File: src/rtl/uart_pkg.sv
// Shared UART definitions: FSM state encoding, frame width and line levels.
package uart_pkg;
   typedef enum logic [1:0] {IDLE, START, DATA, STOP} uart_state_t;
   localparam int   UART_DATA_BITS = 8;
   localparam logic UART_IDLE      = 1'b1;
   localparam logic UART_START     = 1'b0;
endpackage

File: src/rtl/uart_rx_if.sv
// Receiver-side bundle: serial line in, byte and status pulses out.
interface uart_rx_if;
   import uart_pkg::*;
   logic                      rx;
   logic [UART_DATA_BITS-1:0] dout;
   logic                      valid;
   logic                      frame_err;
   logic                      busy;

   modport slave  (input rx,  output dout, output valid, output frame_err, output busy);
   modport master (output rx, input dout,  input valid,  input frame_err,  input busy);
endinterface

File: src/rtl/uart_sync2.sv
// Two-flop synchronizer for an asynchronous single-bit input, reset to RST_VAL.
module uart_sync2 #(
   parameter logic RST_VAL = 1'b0
) (
   input  logic clk,
   input  logic rst_n,
   input  logic d_i,
   output logic q_o
);
   logic [1:0] ff_q;

   always_ff @(posedge clk or negedge rst_n) begin
      if (!rst_n) ff_q <= {2{RST_VAL}};
      else        ff_q <= {ff_q[0], d_i};
   end

   assign q_o = ff_q[1];
endmodule

File: src/rtl/uart_rx.sv
// 8N1 UART receiver: mid-bit sampling via a bit timer, start-glitch rejection,
// stop-bit check with one-cycle valid / frame_err pulses.
module uart_rx
   import uart_pkg::*;
#(
   parameter int CLKS_PER_BIT = 16
) (
   input  logic      clk,
   input  logic      rst_n,
   uart_rx_if.slave  bus
);
   localparam int TW = $clog2(CLKS_PER_BIT);
   localparam int IW = $clog2(UART_DATA_BITS);
   localparam logic [TW-1:0] HALF_END = TW'(CLKS_PER_BIT / 2 - 1);
   localparam logic [TW-1:0] BIT_END  = TW'(CLKS_PER_BIT - 1);
   localparam logic [IW-1:0] IDX_LAST = IW'(UART_DATA_BITS - 1);

   uart_state_t               state_q, state_d;
   logic [TW-1:0]             tmr_q, tmr_d;
   logic [IW-1:0]             idx_q, idx_d;
   logic [UART_DATA_BITS-1:0] sh_q, sh_d, dout_q, dout_d;
   logic                      valid_q, valid_d, ferr_q, ferr_d;
   logic                      rx_s, rx_prev_q;

   uart_sync2 #(.RST_VAL(UART_IDLE)) u_sync (
      .clk   (clk),
      .rst_n (rst_n),
      .d_i   (bus.rx),
      .q_o   (rx_s)
   );

   always_ff @(posedge clk or negedge rst_n) begin
      if (!rst_n) begin
         state_q   <= IDLE;
         tmr_q     <= '0;
         idx_q     <= '0;
         sh_q      <= '0;
         dout_q    <= '0;
         valid_q   <= 1'b0;
         ferr_q    <= 1'b0;
         rx_prev_q <= UART_IDLE;
      end else begin
         state_q   <= state_d;
         tmr_q     <= tmr_d;
         idx_q     <= idx_d;
         sh_q      <= sh_d;
         dout_q    <= dout_d;
         valid_q   <= valid_d;
         ferr_q    <= ferr_d;
         rx_prev_q <= rx_s;
      end
   end

   always_comb begin
      state_d = state_q;
      tmr_d   = tmr_q + 1'b1;
      idx_d   = idx_q;
      sh_d    = sh_q;
      dout_d  = dout_q;
      valid_d = 1'b0;
      ferr_d  = 1'b0;
      case (state_q)
         // Edge-triggered arm: a line stuck low never starts a frame.
         IDLE: begin
            tmr_d = '0;
            if (rx_prev_q == UART_IDLE && rx_s == UART_START) state_d = START;
         end
         START: if (tmr_q == HALF_END) begin
            tmr_d   = '0;
            idx_d   = '0;
            state_d = (rx_s == UART_START) ? DATA : IDLE;
         end
         DATA: if (tmr_q == BIT_END) begin
            tmr_d = '0;
            sh_d  = {rx_s, sh_q[UART_DATA_BITS-1:1]};
            idx_d = idx_q + 1'b1;
            if (idx_q == IDX_LAST) state_d = STOP;
         end
         STOP: if (tmr_q == BIT_END) begin
            tmr_d   = '0;
            state_d = IDLE;
            if (rx_s == UART_IDLE) begin
               dout_d  = sh_q;
               valid_d = 1'b1;
            end else begin
               ferr_d  = 1'b1;
            end
         end
         default: state_d = IDLE;
      endcase
   end

   assign bus.dout      = dout_q;
   assign bus.valid     = valid_q;
   assign bus.frame_err = ferr_q;
   assign bus.busy      = (state_q != IDLE);
endmodule
File: src/flat_wrapper.sv
// flat-port wrapper written by rule: the top's interface ports become plain ports
module uart_rx_flat import uart_pkg::*;
#(
   parameter int CLKS_PER_BIT = 16
)
  (clk, rst_n, bus_rx, bus_dout, bus_valid, bus_frame_err, bus_busy);
  uart_rx_if bus_i ();
  input  logic clk;
  input  logic rst_n;
  input wire logic [$bits(bus_i.rx)-1:0] bus_rx;
  output wire logic [$bits(bus_i.dout)-1:0] bus_dout;
  output wire logic [$bits(bus_i.valid)-1:0] bus_valid;
  output wire logic [$bits(bus_i.frame_err)-1:0] bus_frame_err;
  output wire logic [$bits(bus_i.busy)-1:0] bus_busy;
  assign bus_i.rx = bus_rx;
  assign bus_dout = bus_i.dout;
  assign bus_valid = bus_i.valid;
  assign bus_frame_err = bus_i.frame_err;
  assign bus_busy = bus_i.busy;
  uart_rx #(.CLKS_PER_BIT(CLKS_PER_BIT)) u_core (.clk(clk), .rst_n(rst_n), .bus(bus_i));
endmodule
File: config.mk
export PLATFORM = asap7
export DESIGN_NAME = uart_rx_flat
export DESIGN_NICKNAME = d
export VERILOG_FILES = /design/src/rtl/uart_pkg.sv /design/src/rtl/uart_rx_if.sv /design/src/rtl/uart_sync2.sv /design/src/rtl/uart_rx.sv /design/src/flat_wrapper.sv
export SDC_FILE = /design/constraint.sdc
export NUM_CORES = 1
export LEC_CHECK = 0
export ABC_AREA = 1
export BUFFER_PORTS_ARGS = -buffer_cell BUFx2_ASAP7_75t_R
export CAP_MARGIN = 15
export CELL_PAD_IN_SITES_DETAIL_PLACEMENT = 1
export CELL_PAD_IN_SITES_GLOBAL_PLACEMENT = 1
export CORE_ASPECT_RATIO = 1.4
export CORE_UTILIZATION = 53
export CORNER = BC
export CTS_BUF_LIST = BUFx2_ASAP7_75t_R BUFx4_ASAP7_75t_R BUFx8_ASAP7_75t_R
export DETAILED_ROUTE_END_ITERATION = 6
export GPL_TIMING_DRIVEN = 0
export PLACE_DENSITY = 0.84
export SYNTH_ARGS = -nofsm -noshare
export SYNTH_HDL_FRONTEND = slang
export SYNTH_SLANG_ARGS = --single-unit
File: constraint.sdc
# times in ps, capacitances in fF
create_clock -name clk -period 385 [get_ports clk]
set_input_delay 77 -clock clk [delete_from_list [all_inputs] [get_ports clk]]
set_output_delay 77 -clock clk [all_outputs]
set_load 3 [all_outputs]
==> flow_summary.yaml, run 1 <==
die:
  io_pins: 14
  start_util: 0.560
  die_x_um: 7.45
  core_area_um2: 39.4
  num_rows: 27
  dieArea_um2: 71.7
  die_h_um: 9.63
placed_design:
  io_buffers: 13
  place_congestion: 0.507
  dpl.hpwl_um: 287
routing:
  vias: 1339
  ant_nets: 0
  drtIter0Drc: 37
  dr.pass1.iters: 2
  post-route-drc-count: 0
  wirelength_um: 360
  viasPerCell: 5.25
  post_drt_wl_per_cell_um: 1.41
timing:
  period_minus_slack_ps: 243
  drv_slew: 0
  finalCritPeriodShare: 0.630
  fin_skew_ps: 2.71
  report.final.hold_viol_count: 0
  rsz0062_at_grt: "false"
  fmax_ghz: 4.12
  worst_pin_slew_ps: 99.8
  fin_tns_setup_ps: 0
  slew_headroom: 0.688
  setup_viol: 0
clock_network:
  cts_resized: 0
  clk_pin_slew_ps: 20
  post-cts-setup-buffers: 0
  clkLatencyLatePin_ps: 36
  ctsHoldBuffers: 0
  cts_tree: "done"
  cts_root_buf: "BUFx2"
  ctsLongestPathBuffers: 2
  h-tree-depth: 2
  cts_inserted_buffers: 5
  cts.sinks: 30
synth:
  syn_area_um2: 22.0
  yosys_register_bits: 30
  async_reset_ff_frac: 1.00
  syn_avg_cell_area_um2: 0.145
  synth_area_leaders: "DFFASRHQNx1 52%, NOR2x1 7.9%, AO21x1 6.7%, OAI21x1 5.8%, INVx1 5.8%"
  synthFlopType: "DFFASRHQNx1"
  yosysMostFrequentCell: "DFFASRHQNx1"
  yosys_warnings: 1
  synthCells: 152
  netlist_top_cells_count: "30 x DFFASRHQNx1, 29 x INVx1, 20 x NOR2x1"
  synth_cell_types: 23
  synth_top_area_share: 0.516
  ys_seq_area_frac: 0.516
  yosys.area.top_type: "DFFASRHQNx1"
worst_setup_path:
  start_kind: "register"
  path_cells: "AND2x2 -> INVx1 -> BUFx2"
  critPathTopFamily: "flip-flops"
  path_class: "register to output port"
  crit_fanout: 5
  crit_buf_inv: 2
  crit_slowest_cell: "DFFASRHQNx1"
  cpPeakStageDelay_ps: 63
  critPathCaptureType: "output port"
  r2r_slack_ps: 195
  arrival_ps: 166
  cp.required_ps: 308
layout:
  n_antenna_cell: 0
  finalNetCount: 204
  area_growth_syn_to_layout_pct: 19.4
  n_fill_cell: 315
  drive_gt1_frac: 0.199
global_route:
  grtUsageTotal: 0.0687
  grt-ovfl-total: 0
  grt_pass1_vias: 1387
  grt_max_degree: 31
  grt_pass1_wl_um: 614
run:
  max_cap_violations: 0
power:
  p_per_area_mw_per_mm2: 11200
  power_uw: 296
  power_leakage_uw: 0.0115
  ir_worst_vdd_mv: 3.20
worst_hold_path:
  hp-class: "register to register"
run_status:
  status: "completed"
[worst reg2reg max path, stage by stage, from the launching register on]
cell and delay (ps):
DFFASRHQNx1 61, NOR3x1 25, NAND2x2 19, NOR2x2 22
BUFx6f 24, NAND2x1 10, OA21x2 17
[through the flow]
stage          setup WS [ps]  instances  area (µm²)  utilization  hold WS (ps)
2_1_floorplan            207        181        23.3            -          30.8
3_3_place_gp             187        248        25.8        0.656          31.5
3_5_place_dp             186        248        25.8        0.656          32.6
4_1_cts                  144        255        26.3        0.669          29.4
5_1_grt                  138        255        26.3        0.669          31.5
6_report                 142        255        26.3        0.669          29.6
[path summary, 6_finish.rpt]
| kind | startpoint | end | depth (start not counted) |
|---|---|---|---|
| setup / recovery | u_core.state_q[1]$_DFFE_PN0P_ | bus_busy | 3 |
| hold / removal | u_core.u_sync.ff_q[0]$_DFF_PN1_ | u_core.u_sync.ff_q[1]$_DFF_PN1_ | 1 |
| setup reg to reg | u_core.tmr_q[2]$_DFF_PN0_ | u_core.bus.dout[0]$_DFFE_PN0P_ | 6 |
| hold reg to reg | u_core.u_sync.ff_q[0]$_DFF_PN1_ | u_core.u_sync.ff_q[1]$_DFF_PN1_ | 1 |
| max in group asynchronous | rst_n | u_core.u_sync.ff_q[0]$_DFF_PN1_ | 1 |
| min in group asynchronous | rst_n | u_core.bus.valid$_DFF_PN0_ | 1 |
[final cells by class]
class / instances / area [µm²] / share of cell area
Buffer: 3 / 0.379 / 0.0144
Clock buffer: 5 / 0.365 / 0.0139
Clock inverter: 2 / 0.117 / 0.00443
Inverter: 33 / 1.66 / 0.0632
Multi-Input combinational cell: 85 / 8.59 / 0.326
Sequential cell: 30 / 11.4 / 0.432
Tap cell: 54 / 1.57 / 0.0598
Tie cell: 30 / 1.31 / 0.0499
Timing Repair Buffer: 13 / 0.948 / 0.0360
[state kept, by name, summed over array words and instances, names as in the netlist]
| register | flops |
|---|---|
| u_core.u_sync.ff_q | 2 |
| u_core.tmr_q | 4 |
| u_core.state_q | 2 |
| u_core.sh_q | 8 |
| u_core.bus.frame_err | 1 |
| u_core.bus.valid | 1 |
| u_core.rx_prev_q | 1 |
| u_core.bus.dout | 8 |
| u_core.idx_q | 3 |
[layer usage]
| layer | GRT usage | routed length, µm | vias to the layer above |
|---|---|---|---|
| M7 | 0 | 0 | - |
| M6 | 0 | 0 | 0 |
| M5 | 0.0273 | 10 | 0 |
| M4 | 0.0235 | 20 | 11 |
| M3 | 0.166 | 220 | 49 |
| M2 | 0.114 | 109 | 751 |
| M1 | - | - | 528 |
[logic make-up (layout without fill, tap and decap cells)]
logic type / after synthesis / after routing / share of synthesized area
other: 1 / 30 / 0.00198
AO/OA/AOI/OAI: 34 / 34 / 0.155
AND/OR/NAND/NOR: 51 / 51 / 0.234
flip-flops: 30 / 30 / 0.516
buffers and inverters: 36 / 56 / 0.0926
[placed cells by master (no fill, tap or decap), drive strengths merged]
| cell | n |
|---|---|
| BUF | 21 |
| NAND2 | 17 |
| INV | 35 |
| AO21 | 18 |
| NOR2 | 24 |
| NOR3 | 2 |
| OAI21 | 11 |
| OR4 | 1 |
| NAND3 | 1 |
| AOI21 | 3 |
| AND2 | 2 |
| OA21 | 2 |
| TIEHI | 30 |
| DFFASRHQN | 30 |
| AND3 | 4 |
[where the power goes]
part / total (µW) / switching [µW] / internal, µW
Sequential: 107 / 17.4 / 89.5
Clock: 58.0 / 38.9 / 19.1
Combinational: 131 / 88.0 / 42.6
Note: power is estimated with default switching activity, not from simulation.
==> run 2: changes to the inputs <==
CORE_UTILIZATION = 45   (was 53)
PLACE_DENSITY = 0.76   (was 0.84)
clock period = 210 ps   (was 385 ps; I/O delays follow)
==> run 2 against run 1 <==
Routed wire length unchanged. Final cell count increased by 3.9%. Power increased by 94%. Clock-buffer cell count is 2 higher. Sequential share of layout area shrank 0.98 points. Largest power group unchanged.
==> flow_summary.yaml, run 2 (synthesis gave the netlist of run 1 again) <==
worst_setup_path:
  crit_slowest_cell: "DFFASRHQNx1"
  worstSetupEndpoint: "bus_busy"
  crit_buf_inv: 3
  path_cells: "BUFx3 -> AND2x2 -> INVx1 -> BUFx2"
  startpoint: "u_core.state_q[0]$_DFFE_PN0P_"
  start_kind: "register"
  arrival_ps: 153
  r2r_slack_ps: 20
  critPathCaptureType: "output port"
  crit_fanout: 6
  r2r_cells: 6
  worstSetupPathDepth: 4
  cp.required_ps: 168
  path_class: "register to output port"
  worstReg2RegEnd: "u_core.bus.dout[0]$_DFFE_PN0P_"
  critPathTopFamily: "buffers and inverters"
  r2r-start: "u_core.tmr_q[2]$_DFF_PN0_"
  cpPeakStageDelay_ps: 42
placed_design:
  place_ws_ps: 24.0
  io_buffers: 13
  dp_cells: 254
  place_congestion: 0.492
  dpl.hpwl_um: 278
timing:
  setup_slack_ps: 14.5
  report.final.hold_viol_count: 0
  worst_pin_slew_ps: 100
  slew_headroom: 0.687
  setup_viol: 0
  period_minus_slack_ps: 195
  finalCritPeriodShare: 0.931
  drv_slew: 0
  fin_tns_setup_ps: 0
  rsz0062_at_grt: "false"
  fin_skew_ps: 2.42
  fmax_ghz: 5.12
clock_network:
  cts.sinks: 30
  clkLatencyLatePin_ps: 36
  cts_root_buf: "BUFx2"
  ctsLongestPathBuffers: 2
  cts_inserted_buffers: 5
  cts_tree: "done"
  clk_pin_slew_ps: 20
  h-tree-depth: 2
  cts_resized: 0
global_route:
  grt_pass1_wl_um: 624
  grtUsageTotal: 0.0600
  grt_pass1_vias: 1397
  grt_max_degree: 31
  grt-ovfl-total: 0
power:
  p_per_area_mw_per_mm2: 21300
  internal_power_uw: 310
  power_switching_share: 0.461
  combPwrFrac: 0.436
  seq_power_share: 0.334
  p_clk_frac: 0.230
  ir_worst_vdd_mv: 7.81
  p_sw_uw: 264
  power_leakage_uw: 0.0119
layout:
  finalNetCount: 207
  area_growth_syn_to_layout_pct: 22.2
  n_fill_cell: 370
  n_antenna_cell: 0
  drive_gt1_frac: 0.215
  most-common-layout-cells: "30 x DFFASRHQNx1, 30 x TIEHIx1, 29 x INVx1, 20 x NOR2x1, 20 x BUFx2"
  stdcell_count: 265
die:
  die_x_um: 7.92
  io_pins: 14
  die_h_um: 10.3
  num_rows: 30
  dieArea_um2: 81.4
  start_util: 0.462
  core_area_um2: 47.7
run:
  max_cap_violations: 0
routing:
  post_drt_wl_per_cell_um: 1.36
  wirelength_um: 360
  drtIter0Drc: 49
  viasPerCell: 5.14
  dr.pass1.iters: 4
  post-route-drc-count: 0
  vias: 1361
  ant_nets: 0
run_status:
  status: "completed"
worst_hold_path:
  hp-class: "input pin to register"
run 2: worst reg2reg max path: stages (launching register included):
cell,delay (ps)
DFFASRHQNx1,61
NOR3x1,26
NAND2x2,19
NOR2x2,23
BUFx6f,23
NAND2x1,9
OA21x2,17
run 2: power groups by stage:
| stage | combinational, µW | sequential [µW] | clock, µW |
|---|---|---|---|
| global placement | 235 | 199 | 0 |
| floorplan | 210 | 198 | 0 |
| finish | 250 | 192 | 132 |
| CTS | 240 | 196 | 136 |
| detailed placement | 239 | 200 | 0 |
| global route | 265 | 193 | 141 |
run 2: layout make-up:
| cell class | instances | area [µm²] | area share |
|---|---|---|---|
| Sequential cell | 30 | 11.4 | 0.422 |
| Multi-Input combinational cell | 85 | 8.59 | 0.319 |
| Tap cell | 60 | 1.75 | 0.0650 |
| Inverter | 33 | 1.66 | 0.0617 |
| Tie cell | 30 | 1.31 | 0.0487 |
| Timing Repair Buffer | 16 | 1.20 | 0.0444 |
| Clock buffer | 7 | 0.612 | 0.0227 |
| Buffer | 3 | 0.379 | 0.0141 |
| Clock inverter | 1 | 0.0583 | 0.00217 |
run 2: worst min-delay path by stage:
| stage | start | to | slack (ps) | cells after the start |
|---|---|---|---|---|
| finish | bus_rx | u_core.u_sync.ff_q[0]$_DFF_PN1_ | 15 | 2 |
| global route | bus_rx | u_core.u_sync.ff_q[0]$_DFF_PN1_ | 12 | 2 |
| CTS | bus_rx | u_core.u_sync.ff_q[0]$_DFF_PN1_ | 2 | 1 |
| detailed placement | u_core.u_sync.ff_q[0]$_DFF_PN1_ | u_core.u_sync.ff_q[1]$_DFF_PN1_ | 32 | 1 |
| global placement | u_core.u_sync.ff_q[0]$_DFF_PN1_ | u_core.u_sync.ff_q[1]$_DFF_PN1_ | 31 | 1 |
| floorplan | rst_n | u_core.rx_prev_q$_DFF_PN1_ | 16 | 0 |
run 2: timing repair:
| item | in CTS | in global routing |
|---|---|---|
| hold buffers | 0 | 1 |
| hold endpoints to repair | 0 | 1 |
| setup endpoints to repair | 0 | 1 |
| setup buffers | 0 | 2 |
run 2: metal layers:
layer	wire, µm	GRT usage	vias up
M1	-	-	535
M2	122	0.114	767
M3	207	0.135	46
M4	20	0.0207	13
M5	9	0.0197	0
M6	0	0	0
M7	0	0	-
run 2: stage by stage:
step,util,area (µm²),total power (µW),hold WS [ps]
CTS,0.560,26.7,572,1.77
detailed placement,0.546,26.0,439,31.5
floorplan,-,23.3,408,16.2
global placement,0.546,26.0,434,31.2
finish,0.565,26.9,574,14.6
global route,0.565,26.9,598,12.2
==> run 3: changes to the inputs <==
ABC_AREA = default   (was 1)
==> run 3 against run 2 <==
Critical path depth grew 3. Clock-buffer cell count unchanged. Global-route usage decreased by 0.14 points.
==> flow_summary.yaml, run 3 <==
run_status:
  status: "completed"
synth:
  yosys_register_bits: 30
  yosysMostFrequentCell: "DFFASRHQNx1"
  syn_avg_cell_area_um2: 0.151
  synthCells: 136
  synth_top_area_share: 0.553
  synth_cell_types: 26
  synthFlopType: "DFFASRHQNx1"
  netlist_top_cells_count: "30 x DFFASRHQNx1, 28 x INVx1, 17 x OA21x2"
  ys_seq_area_frac: 0.553
  yosys_warnings: 1
  yosys.area.top_type: "DFFASRHQNx1"
  synth_area_leaders: "DFFASRHQNx1 55%, OA21x2 8.4%, NAND2x1 6.8%, INVx1 6.0%, AND2x2 2.6%"
  async_reset_ff_frac: 1.00
  syn_area_um2: 20.6
global_route:
  grt-ovfl-total: 0
  grt_max_degree: 31
  grtUsageTotal: 0.0586
  grt_pass1_vias: 1260
  grt_pass1_wl_um: 565
timing:
  report.final.hold_viol_count: 0
  fin_tns_setup_ps: 0
  slew_headroom: 0.663
  period_minus_slack_ps: 207
  drv_slew: 0
  fmax_ghz: 4.84
  finalCritPeriodShare: 0.985
  fin_skew_ps: 2.79
  rsz0062_at_grt: "false"
  setup_slack_ps: 3.25
  worst_pin_slew_ps: 108
  setup_viol: 0
worst_setup_path:
  cp.required_ps: 234
  arrival_ps: 230
  path_cells: "BUFx6f -> OR4x2 -> OR4x1 -> BUFx6f -> BUFx6f -> NAND2x1 -> OA21x2"
  path_class: "register to register"
  cpPeakStageDelay_ps: 45
  crit_slowest_cell: "DFFASRHQNx1"
  cpMostUsedCell: "BUFx6f"
  critPathCaptureType: "register"
  crit_fanout: 10
  start_kind: "register"
clock_network:
  clk_pin_slew_ps: 20
  ctsLongestPathBuffers: 2
  h-tree-depth: 2
  cts.sinks: 30
  cts_root_buf: "BUFx2"
  clkLatencyLatePin_ps: 36
  cts_tree: "done"
  cts_inserted_buffers: 5
layout:
  finalNetCount: 191
  fin_area_um2: 25.4
  drive_gt1_frac: 0.323
  most-common-layout-cells: "30 x DFFASRHQNx1, 30 x TIEHIx1, 28 x INVx1, 22 x BUFx2, 17 x OA21x2"
  area_growth_syn_to_layout_pct: 23.5
  stdcell_count: 247
  n_antenna_cell: 0
routing:
  ant_nets: 0
  dr.pass1.iters: 2
  viasPerCell: 5.29
  wirelength_um: 342
  vias: 1306
  post-route-drc-count: 0
  post_drt_wl_per_cell_um: 1.38
  drtIter0Drc: 20
die:
  die_x_um: 7.71
  num_rows: 29
  core_area_um2: 44.4
  die_h_um: 10
  start_util: 0.463
  io_pins: 14
  dieArea_um2: 77.1
placed_design:
  dp_cells: 236
  dpl.hpwl_um: 254
  dpl_cell_area_um2: 24.5
  io_buffers: 13
  place_congestion: 0.487
  place_ws_ps: 9.34
power:
  power_leakage_uw: 0.0115
  ir_worst_vdd_mv: 11.7
  p_per_area_mw_per_mm2: 38300
  power_uw: 973
worst_hold_path:
  hp-class: "input pin to register"
run:
  max_cap_violations: 0
==> run 3: final timing paths <==
| kind | start | end | slack (ps) | cells past startpoint |
|---|---|---|---|---|
| worst max-delay path | u_core.tmr_q[3]$_DFF_PN0_ | u_core.bus.dout[5]$_DFFE_PN0P_ | 3 | 7 |
| worst min-delay path | bus_rx | u_core.u_sync.ff_q[0]$_DFF_PN1_ | 14 | 2 |
| worst max register to register | u_core.tmr_q[3]$_DFF_PN0_ | u_core.bus.dout[5]$_DFFE_PN0P_ | 3 | 7 |
| worst min register to register | u_core.u_sync.ff_q[0]$_DFF_PN1_ | u_core.u_sync.ff_q[1]$_DFF_PN1_ | 31 | 1 |
| max in group asynchronous | rst_n | u_core.rx_prev_q$_DFF_PN1_ | 146 | 1 |
| min in group asynchronous | rst_n | u_core.bus.valid$_DFF_PN0_ | 17 | 1 |
==> run 3: report_power, final <==
group / total [µW] / switching (µW) / leakage, µW / internal [µW]
logic: 432 / 206 / 0.00754 / 225
clock network: 133 / 72.0 / 0.000446 / 60.8
registers: 409 / 71.6 / 0.00348 / 337
==> run 3: worst max-delay path: cells and delay by family (launching register included) <==
kind	cells	cell delay (ps)
buffers and inverters	3	51
flip-flops	1	45
AO/OA/AOI/OAI	1	17
AND/OR/NAND/NOR	3	78
==> run 3: cell type report <==
type,count,area (µm²)
inverter,28,1.22
multi-input combinational,70,7.17
sequential,30,11.4
clock inverter,1,0.0583
tap,58,1.69
buffer,7,0.758
clock buffer,7,0.612
tie,30,1.31
fill,338,19.0
timing repair buffer,16,1.20
==> run 3: per-stage QoR <==
stage	utilization	hold slack, ps
2_1_floorplan	-	16.2
3_3_place_gp	0.551	31.1
3_5_place_dp	0.551	31.4
4_1_cts	0.567	1.29
5_1_grt	0.572	11.3
6_report	0.572	13.8
==> run 3: timing repair <==
item                                    CTS  global route
endpoints found under the setup margin    0             2
hold buffers                              0             1
setup buffers                             0             2
endpoints found under the hold margin     0             1
gates resized for setup                   0             0
==> run 3: routing by layer <==
metal  vias to the layer above  GRT usage  routed length [µm]
M7                           -          0                   0
M6                           0          0                   0
M5                           0     0.0269                  11
M4                          12     0.0228                  23
M3                          41      0.129                 192
M2                         748      0.105                 114
M1                         505          -                   -
==> run 3: kinds of logic after synthesis <==
| kind of cell | synth area share |
|---|---|
| flops | 0.553 |
| buf+inv | 0.0964 |
| simple gates | 0.164 |
| xor+xnor | 0.00780 |
| other cells | 0.00213 |
| compound gates | 0.176 |
